`src/rtl/sobel_pkg.sv`:
```
// Shared types and helpers for the sobel edge datapath and its window front end.
package sobel_pkg;

    localparam int unsigned DEF_PIX_W = 8;

    typedef logic [DEF_PIX_W-1:0] pix_t;
    typedef logic [DEF_PIX_W:0]   pix9_t;

    function automatic pix9_t zext(input pix_t p);
        return {1'b0, p};
    endfunction

endpackage

```
`src/rtl/sobel_line_buf.sv`:
```
// One image row of pixel storage: combinational read of the old word, write of the new word on the same edge.
module sobel_line_buf #(
    parameter int unsigned DEPTH = 64,
    parameter int unsigned WIDTH = 8
) (
    input  logic                     clk,
    input  logic                     en,
    input  logic [$clog2(DEPTH)-1:0] addr,
    input  logic [WIDTH-1:0]         wr_data,
    output logic [WIDTH-1:0]         rd_data
);

    logic [WIDTH-1:0] mem [DEPTH];

    // Read sees the value stored before this edge's write (read-before-write).
    assign rd_data = mem[addr];

    always_ff @(posedge clk) begin
        if (en) begin
            mem[addr] <= wr_data;
        end
    end

endmodule

```
`src/rtl/sobel_window_gen.sv`:
```
// Raster-to-3x3-window front end: two line buffers, a column shift register and interior-window gating.
module sobel_window_gen
    import sobel_pkg::*;
#(
    parameter int unsigned IMG_W = 64,
    parameter int unsigned IMG_H = 64,
    parameter int unsigned PIX_W = DEF_PIX_W
) (
    input  logic             clk,
    input  logic             rst_n,
    input  logic             in_valid,
    input  logic             in_sof,
    input  logic [PIX_W-1:0] in_pix,
    output logic             win_valid,
    output logic [PIX_W:0]   p0,
    output logic [PIX_W:0]   p1,
    output logic [PIX_W:0]   p2,
    output logic [PIX_W:0]   p3,
    output logic [PIX_W:0]   p5,
    output logic [PIX_W:0]   p6,
    output logic [PIX_W:0]   p7,
    output logic [PIX_W:0]   p8,
    output logic             frame_done
);

    localparam int unsigned CW = $clog2(IMG_W);
    localparam int unsigned RW = $clog2(IMG_H);
    localparam logic [CW-1:0] COL_LAST = CW'(IMG_W - 1);
    localparam logic [RW-1:0] ROW_LAST = RW'(IMG_H - 1);

    logic [CW-1:0] col, cur_col, next_col;
    logic [RW-1:0] row, cur_row, next_row;
    logic          col_last, row_last, interior;

    logic [PIX_W-1:0] lb1_rd, lb2_rd;

    // Columns c-2 ([0]) and c-1 ([1]); column c is the live {lb2_rd, lb1_rd, in_pix}.
    logic [1:0][PIX_W-1:0] sr_top, sr_mid, sr_bot;

    sobel_line_buf #(.DEPTH(IMG_W), .WIDTH(PIX_W)) u_lb1 (
        .clk     (clk),
        .en      (in_valid),
        .addr    (cur_col),
        .wr_data (in_pix),
        .rd_data (lb1_rd)
    );

    sobel_line_buf #(.DEPTH(IMG_W), .WIDTH(PIX_W)) u_lb2 (
        .clk     (clk),
        .en      (in_valid),
        .addr    (cur_col),
        .wr_data (lb1_rd),
        .rd_data (lb2_rd)
    );

    always_comb begin
        cur_col  = in_sof ? '0 : col;
        cur_row  = in_sof ? '0 : row;
        col_last = (cur_col == COL_LAST);
        row_last = (cur_row == ROW_LAST);
        next_col = col_last ? '0 : cur_col + 1'b1;
        next_row = cur_row;
        if (col_last) begin
            next_row = row_last ? '0 : cur_row + 1'b1;
        end
        interior = (cur_row >= RW'(2)) && (cur_col >= CW'(2));
    end

    always_ff @(posedge clk or negedge rst_n) begin
        if (!rst_n) begin
            col        <= '0;
            row        <= '0;
            sr_top     <= '0;
            sr_mid     <= '0;
            sr_bot     <= '0;
            win_valid  <= 1'b0;
            frame_done <= 1'b0;
            p0 <= '0;
            p1 <= '0;
            p2 <= '0;
            p3 <= '0;
            p5 <= '0;
            p6 <= '0;
            p7 <= '0;
            p8 <= '0;
        end else begin
            win_valid  <= in_valid && interior;
            frame_done <= in_valid && row_last && col_last;
            if (in_valid) begin
                col    <= next_col;
                row    <= next_row;
                sr_top <= {lb2_rd, sr_top[1]};
                sr_mid <= {lb1_rd, sr_mid[1]};
                sr_bot <= {in_pix, sr_bot[1]};
                if (interior) begin
                    p0 <= {1'b0, sr_top[0]};
                    p1 <= {1'b0, sr_top[1]};
                    p2 <= {1'b0, lb2_rd};
                    p3 <= {1'b0, sr_mid[0]};
                    p5 <= {1'b0, lb1_rd};
                    p6 <= {1'b0, sr_bot[0]};
                    p7 <= {1'b0, sr_bot[1]};
                    p8 <= {1'b0, in_pix};
                end
            end
        end
    end

endmodule

```
`config.mk`:
```
export PLATFORM = ihp-sg13g2
export DESIGN_NAME = sobel_window_gen
export DESIGN_NICKNAME = d
export VERILOG_FILES = /design/src/rtl/sobel_pkg.sv /design/src/rtl/sobel_line_buf.sv /design/src/rtl/sobel_window_gen.sv
export SDC_FILE = /design/constraint.sdc
export NUM_CORES = 1
export LEC_CHECK = 0
export BUFFER_PORTS_ARGS = -buffer_cell sg13g2_buf_2
export CAP_MARGIN = 10
export CELL_PAD_IN_SITES_DETAIL_PLACEMENT = 0
export CELL_PAD_IN_SITES_GLOBAL_PLACEMENT = 1
export CORE_UTILIZATION = 30
export CTS_CLUSTER_DIAMETER = 200
export CTS_CLUSTER_SIZE = 5
export DETAILED_ROUTE_END_ITERATION = 10
export PLACE_DENSITY_LB_ADDON = 0.05
export SLEW_MARGIN = 10
export SYNTH_ARGS = -nofsm -noshare
export SYNTH_HDL_FRONTEND = slang
export SYNTH_HIERARCHICAL = 1
export SYNTH_SLANG_ARGS = --single-unit
```
`constraint.sdc`:
```
create_clock -name clk -period 2.65 [get_ports clk]
set_input_delay 0.53 -clock clk [delete_from_list [all_inputs] [get_ports clk]]
set_output_delay 0.53 -clock clk [all_outputs]
set_load 0.005 [all_outputs]
```
Word-level counts from Yosys, hierarchy flattened
Memory sizes are Yosys's and may differ from the RTL's.
Cells that the tools add are included.

operators by class
  equal/unequal tests = 2
  $add $sub $neg = 2
  mux-type cells = 7
  magnitude comparators = 2
  reduce and logical (&&, ||, !) cells = 5

operators by type and width
  kind                                                 count
  two-way mux 6 bit                                    5
  adder 6 x 1 -> 6 bit, second input constant          2
  equality test 6 bit, second input constant           2
  >= comparator 6 x 2 -> 1 bit, second input constant  2
  logical AND 1 bit                                    4
  two-way mux 1 bit                                    2
  AND reduction 2 bit                                  1

word-level totals
  memories = 2
  output and inout bits = 74
  bits in registers = 126
  bits of input ports = 12
  RAM bits = 1024
  logic and storage cells = 38

memory list
  name       depth  bits a word  read ports  clocked after Yosys merged registers in  wr ports  RTL line              text
  u_lb1.mem  64     8            1           0                                        1         sobel_line_buf.sv:13  logic [WIDTH-1:0] mem [DEPTH];
  u_lb2.mem  64     8            1           0                                        1         sobel_line_buf.sv:13

Longest topological paths before layout
Gate-level depths: netlist of run 1.

  word-level depth = 4
  gate-level depth with buffers = 15
  mapped depth without buffers = 9

Hierarchy
The synthesis of run 1 kept the hierarchy.

modules (own cells, without submodules)
  module            area an instance (µm²)  sequential area each (µm²)  instances  cells each
  sobel_line_buf    44849.0                 25082.3                     2          1817
  sobel_window_gen  9166.3                  6172.6                      1          337

Worst setup path before layout of run 1
OpenSTA, ideal clock, no wires.

  path type = input -> register
  start point = input in_sof
  end point = memory u_lb2.mem[10][3]
  path buffers = 7
  arrival = 2345 ps
  slack = 183 ps
  data required time = 2528 ps
  library setup time = 122 ps
  stages = 13
  cells stage by stage = buf_1 > nor2b_1 > buf_16 > buf_16 > buf_8 > buf_4 > mux4_1 > mux2_1 > a22oi_1 > nand4_1 > buf_1 > buf_1 > mux2_1

between the ends
  longest elaborated chain between the ends = 2

RTL lines
  item                  RTL line                text
  start: declaration    sobel_window_gen.sv:12  input logic in_sof,
  two-way mux 6 bit     sobel_window_gen.sv:57  cur_col = in_sof ? '0 : col;
  named net cur_col[0]  sobel_window_gen.sv:31  logic [CW-1:0] col, cur_col, next_col;
  memory (64 x 8 bit)   n/a
  named net lb1_rd[3]   sobel_window_gen.sv:35  logic [PIX_W-1:0] lb1_rd, lb2_rd;
  end: declaration      sobel_line_buf.sv:13

The timed path passes the listed nets, and every way through them passes these cells.

Worst setup path in the final report of run 1
  start point = input in_sof
  end point = memory u_lb2.mem[43][6]

The elaborated chain is that of the path after synthesis.

==> results of run 1 <==
[layout make-up]
cell class                 count  share of cell area
multi-input combinational   2345              0.2850
timing repair buffer         954             0.09379
sequential                  1150              0.4416
clock buffer                 337              0.1198
tie                         1032             0.05871
antenna                        4           0.0001707
inverter                      18           0.0008107
[worst reg2reg max path, stage by stage (launching register included)]
cell      delay (ns)
dfrbpq_1        0.17
nor2b_2         0.12
buf_8           0.10
buf_16          0.08
buf_8           0.08
buf_2           0.10
buf_8           0.10
mux2_1          0.16
a221oi_1        0.18
a21oi_1         0.08
o21ai_1         0.12
and3_2          0.19
nand4_1         0.32
buf_4           0.22
buf_4           0.13
buf_1           0.11
mux2_1          0.12
[synthesized netlist by cell type, drive strengths merged]
| master | count |
|---|---|
| tielo | 1 |
| nand3 | 54 |
| and4 | 4 |
| nor2b | 23 |
| and3 | 9 |
| nor4 | 3 |
| nor2 | 179 |
| tiehi | 2 |
| mux2 | 1301 |
| nor3 | 11 |
| nand3b | 2 |
| a22oi | 158 |
| xnor2 | 2 |
| nand2b | 41 |
| and2 | 44 |
| or2 | 21 |
| buf | 455 |
| nand4 | 9 |
| inv | 18 |
| nand2 | 70 |
| a21oi | 76 |
| mux4 | 94 |
| or4 | 11 |
| o21ai | 139 |
| dfrbpq | 1150 |
| a21o | 16 |
| a221oi | 78 |
[sequential cells by signal, indices dropped and copies added (netlist names), 6 cells and up]
name       cells
col            6
p0             8
p1             8
p2             8
p3             8
p5             8
p6             8
p7             8
p8             8
row            6
sr_bot        16
sr_mid        16
sr_top        16
u_lb1/mem    512
u_lb2/mem    512
[logic make-up after synthesis]
| family | after synthesis |
|---|---|
| AOI/OAI and AO/OA | 467 |
| xor gates and xnor gates | 2 |
| buffers and inverters | 473 |
| DFF | 1150 |
| muxes | 1395 |
| other | 3 |
| and+or+nand+nor | 481 |
[where the power goes]
| part | switching [mW] | internal, mW | total, mW |
|---|---|---|---|
| clock | 7.19 | 18.4 | 25.7 |
| sequential | 0.362 | 24.9 | 25.3 |
| combinational | 2.42 | 2.53 | 4.95 |
[worst max-delay path by stage]
| stage | from | endpoint | depth (start not counted) |
|---|---|---|---|
| 2_1_floorplan | in_sof | u_lb2/mem[10][3] | 13 |
| 3_3_place_gp | in_sof | u_lb2/mem[56][5] | 16 |
| 3_5_place_dp | in_sof | u_lb2/mem[36][2] | 16 |
| 4_1_cts | col[0] | u_lb2/mem[42][5] | 13 |
| 5_1_grt | col[0] | u_lb2/mem[20][2] | 16 |
| 6_report | in_sof | u_lb2/mem[43][6] | 17 |
[cell usage in the layout, fill, tap and decap left out, types with 17 or more instances in the layout]
cell type	count
nor2_1	175
a221oi_1	78
nor2b_1	17
buf_8	130
a21oi_1	76
tiehi	1024
buf_1	372
nand2_1	66
mux2_1	1300
dfrbpq_1	1149
buf_2	265
and2_1	44
mux4_1	94
nand2b_1	41
buf_4	152
nand3_1	54
or2_1	21
a22oi_1	158
o21ai_1	139
buf_16	372
[timing repair]
item | in CTS | in global routing
setup endpoints to repair | 537 | 236
pin swaps | 3 | 11
resized for setup | 7 | 51
cloned | 0 | 0
setup buffers | 5 | 19
[through the flow]
stage                     hold slack (ns)  total power, mW
after floorplan                    0.2730            27.74
after global placement             0.3044            30.24
after detailed placement           0.3048            30.22
after CTS                          0.1750            56.01
after global routing               0.1802            57.50
final                              0.3075            55.87
[metal layers]
metal	part of all wire	track usage	wire [um]
Metal5	0.000044	0	11
Metal4	0.012	0.001420	3103
Metal3	0.44	0.1408	111700
Metal2	0.54	0.2067	136200
==> results.toml, run 1 <==
[min_path]
hp-start = "row[0]"
hold_path_depth = 2
hold_end = "row[0]"
hp-class = "flop to flop"

[timing]
setup_viol = 0
slew_viol_final = 0
setup_tns_ns = 0
clock_skew_ns = 0.01646
finalCritPeriodShare = 0.9565
relSlewSlack = 0.8197
period_needed_ns = 2.535
layout_setup_ws_ns = 0.1152
rsz0062_at_grt = "yes"
worst_pin_slew_ns = 0.4521
fanout_violations = 1
max_freq_mhz = 394.5
hold_violations = 0

[worst_setup_path]
critPathBufInv = 9
critPathKind = "input port to flop"
rr_startpoint = "col[0]"
crit_slowest_cell = "or4_1"
crit_path_cell_trace = "buf_2 -> buf_1 -> buf_2 -> nor2b_1 -> buf_8 -> nor2b_2 -> buf_1 -> nand2_2 -> buf_1 -> a221oi_1 -> a22oi_1 -> o21ai_1 -> or4_1 -> buf_8 -> buf_4 -> buf_4 -> mux2_1"
end_kind = "flop"
worstPathRequired_ns = 2.97
regToRegEndpoint = "u_lb2/mem[35][2]"
crit_fanout = 8
worstPathArrival_ns = 2.85
worst_r2r_path_depth = 16
cpMostUsedCell = "buf_1"
start_kind = "input port"
critPathTopFamily = "buffers and inverters"
r2r_slack_ns = 0.15
slowest_delay_ns = 0.23

[route]
drc = 0
drt-initial-drc-count = 1430
via_per_inst = 5.932
routed-via-count = 34640
final_antenna_net_count = 0
drt_wl_total_um = 251000
drtPass1Iterations = 4
wire_per_inst_um = 42.97

[logic_synthesis]
synth_xor_area_frac = 0.0002936
yosysWarningCount = 5
yosysTopAreaCell = "dfrbpq_1"
synth_area_leaders = "dfrbpq_1 (57%), mux2_1 (24%), mux4_1 (3.6%), buf_4 (2.6%), a22oi_1 (1.7%)"
ys_seq_area_frac = 0.5698
synth-seq-cells = 1150
synth_cells = 3971
synth_compound_area_frac = 0.05057
muxShareOfSynthArea = 0.2750
yosys.area_share.simple = 0.04172
synth_comb_area_leader = "multiplexers"
synth_cell_types = 36
synth.top_cell.area_share = 0.5698
syn_area_mm2 = 0.09887
syn_avg_cell_area_um2 = 24.90

[power]
p_leak_nw = 13500
ir_worst_vdd_mv = 10.97
power_density_mw_per_mm2 = 438.0

[job]
maxCapViolCount = 0

[status]
violations = "fanout limit"
status = "finished with violations"

[clock_tree]
cts.sinks = 1150
cts_tree = "built"
ctsLongestPathBuffers = 4
clock_latency_ns = 0.45
numCtsBuffers = 311
h-tree-depth = 6
clk_pin_slew_worst_paths_ns = 0.02
ctsHoldBuffers = 0
cts_root_buffer = "buf_16"

[global_route]
grt_pass1_vias = 38390
antenna_found_initial = 2
grt-ovfl-total = 0
grt_pass1_wl_um = 347700
grt_max_degree = 17
grt_util_all_layers = 0.08586

[finish]
final_cells = 5840
layout.nets = 5824
layout-drive-gt1-share = 0.1618
n_fill_cell = 19490
design_area_mm2 = 0.1276
seq_area_mm2 = 0.05634
final_core_util = 0.3896
area_delta_synth_final_pct = 29.02
multi_input_area_mm2 = 0.03636

[floorplanning]
chipHeight_um = 609.1
num_rows = 151
ios = 86
die_x_um = 609.1
core_mm2 = 0.3274
start_util = 0.3020
die_area_mm2 = 0.3710
n_tap_cell = 0

[placement]
placed_cells = 5476
dpl_cell_area_mm2 = 0.1115
place_ws_ns = -0.8643
dp_hpwl_um = 184100
portBuffers = 77
gp_congestion = 0.4434
(Power assumes the default switching activity.)
==> run 2, diff against run 1 <==
--- a/config.mk
+++ b/config.mk
@@ -9,6 +9,7 @@
 export CAP_MARGIN = 10
 export CELL_PAD_IN_SITES_DETAIL_PLACEMENT = 0
 export CELL_PAD_IN_SITES_GLOBAL_PLACEMENT = 1
+export CORE_MARGIN = 25
 export CORE_UTILIZATION = 30
 export CTS_CLUSTER_DIAMETER = 200
 export CTS_CLUSTER_SIZE = 5
==> constraint.sdc (replaced) <==
create_clock -name clk -period 2.65 [get_ports clk]
set_input_delay 0 -clock clk [delete_from_list [all_inputs] [get_ports clk]]
set_output_delay 0 -clock clk [all_outputs]
set_load 0.005 [all_outputs]
==> run 2 against run 1 <==
  * Clock-buffer cell count up 1
  * Final cell count down 2.1%
  * Worst hold slack worse by 0.15 ns
  * Largest cell class unchanged
  * The flow still finishes with violations (fanout limit)
  * Highest routed layer is now Metal4
  * Final area down 2.0%
  * Clock power about the same
  * Routed wire length up 0.11%
  * Critical path type is now flop to flop
  * Power down 0.46%
  * Sequential share of layout area up 0.91 points
==> results.toml, run 2 (synthesis gave the netlist of run 1 again) <==
[floorplanning]
core_mm2 = 0.3274
die_x_um = 624.1
num_rows = 151
chipHeight_um = 624.1
die_area_mm2 = 0.3895
n_tap_cell = 0
ios = 86
start_util = 0.3020

[finish]
n_fill_cell = 19610
design_area_mm2 = 0.1250
area_delta_synth_final_pct = 26.44
top_regs = "u_lb1/mem (512), u_lb2/mem (512)"
layout-drive-gt1-share = 0.1473
mostFrequentLayoutCell = "mux2_1"
multi_input_area_mm2 = 0.03640
seq_area_mm2 = 0.05634
layout.nets = 5701
most-common-layout-cells = "mux2_1 (1299), dfrbpq_1 (1148), tiehi (1024)"
diodes = 0

[worst_setup_path]
worstPathArrival_ns = 2.81
worstSetupEndpoint = "u_lb1/mem[37][7]"
setup.worst_path.start = "col[2]"
critPathKind = "flop to flop"
worst_r2r_path_depth = 7
worstPathRequired_ns = 2.97
start_kind = "flop"
end_kind = "flop"
r2r_slack_ns = 0.16
rr_startpoint = "col[2]"
crit_fanout = 8
regToRegEndpoint = "u_lb1/mem[37][7]"

[timing]
slew_viol_final = 0
layout_setup_ws_ns = 0.1621
max_freq_mhz = 402.0
finalCritPeriodShare = 0.9388
setup_viol = 0
clock_skew_ns = 0.01507
hold_violations = 0
setup_tns_ns = 0
rsz0062_at_grt = "no"
period_needed_ns = 2.488
worst_pin_slew_ns = 0.7819
fanout_violations = 1
hold_slack_ns = 0.1593
relSlewSlack = 0.6881

[route]
final_antenna_net_count = 0
drc = 0
drt-initial-drc-count = 1424
drtPass1Iterations = 5
drt_wl_total_um = 251200
via_per_inst = 6.032
wire_per_inst_um = 43.96
routed-via-count = 34470

[global_route]
grt_pass1_wl_um = 348300
grt_pass1_vias = 38100
grt-ovfl-total = 0
antenna_found_initial = 6
grt_max_degree = 17
grt_util_all_layers = 0.08211

[status]
violations = "fanout limit"
status = "finished with violations"

[power]
p_leak_nw = 13600
power_density_mw_per_mm2 = 444.9
p_total_mw = 55.61
ir_worst_vdd_mv = 6.463

[placement]
dp_hpwl_um = 183500
place_ws_ns = -0.3977
dpl_cell_area_mm2 = 0.1092
portBuffers = 77
gp_congestion = 0.4625

[clock_tree]
clock_latency_ns = 0.45
cts.sinks = 1150
numCtsBuffers = 312
cts_root_buffer = "buf_16"
cts_tree = "built"
clk_pin_slew_worst_paths_ns = 0.02
ctsLongestPathBuffers = 4
h-tree-depth = 6

[job]
maxCapViolCount = 0

[min_path]
hp-class = "input port to async pin"
[run 2: changes by cell type in the layout (fill, tap and decap cells not counted), moves of 11 or more]
cell           change
buf_1             -23
buf_16            -19
buf_2             +13
buf_4             -68
buf_8             -37
dlygate4sd3_1     +11
[run 2: worst min-delay path by stage]
stage	from	endpoint	slack, ns	depth (start not counted)
2_1_floorplan	rst_n	col[0]	0.1	0
3_3_place_gp	win_valid	win_valid	0.23	1
3_5_place_dp	win_valid	win_valid	0.23	1
4_1_cts	rst_n	sr_bot[7]	0.009	2
5_1_grt	rst_n	sr_bot[7]	0.01	2
6_report	rst_n	sr_bot[7]	0.16	2
[run 2: critical path, stage by stage (launching register included)]
cell	delay (ns)
dfrbpq_2	0.20
nor2b_2	0.17
buf_8	0.13
nor2b_1	0.22
buf_2	0.23
nand3_1	0.38
nor2_1	0.75
mux2_1	0.29
[run 2: layout make-up]
| type | count | area share |
|---|---|---|
| flip-flops and latches | 1150 | 0.4507 |
| multi-input cells | 2345 | 0.2912 |
| clock inverters | 2 | 0.00008709 |
| clock buffers | 338 | 0.1225 |
| tie cells | 1032 | 0.05992 |
| inverters | 18 | 0.0008564 |
| repair buffers | 830 | 0.07479 |
[run 2: timing repair]
action | 4_1_cts | 5_1_grt
pin swaps | 3 | 20
gates resized for setup | 11 | 35
setup buffers | 1 | 8
endpoints found under the hold margin | 173 | 0
hold buffers | 11 | 0
endpoints found under the setup margin | 415 | 405
[run 2: report_power, final]
| part | total (mW) | internal, mW | switching, mW |
|---|---|---|---|
| clock | 25.7 | 18.5 | 7.20 |
| sequential | 25.3 | 24.9 | 0.360 |
| combinational | 4.66 | 2.24 | 2.42 |
| total | 55.6 | 45.6 | 9.98 |
[run 2: per-stage QoR]
stage            util  std cells
2_1_floorplan       -       5000
6_report       0.3818       5715
5_1_grt        0.3818       5715
3_5_place_dp   0.3337       5356
3_3_place_gp   0.3337       5355
4_1_cts        0.3812       5708
[run 2: per-layer routing]
layer	GRT usage	wire length, um	vias up
Metal5	0	0	-
Metal4	0.0006839	3131	0
Metal3	0.1336	110800	333
Metal2	0.2001	137300	16250
Metal1	-	-	17890
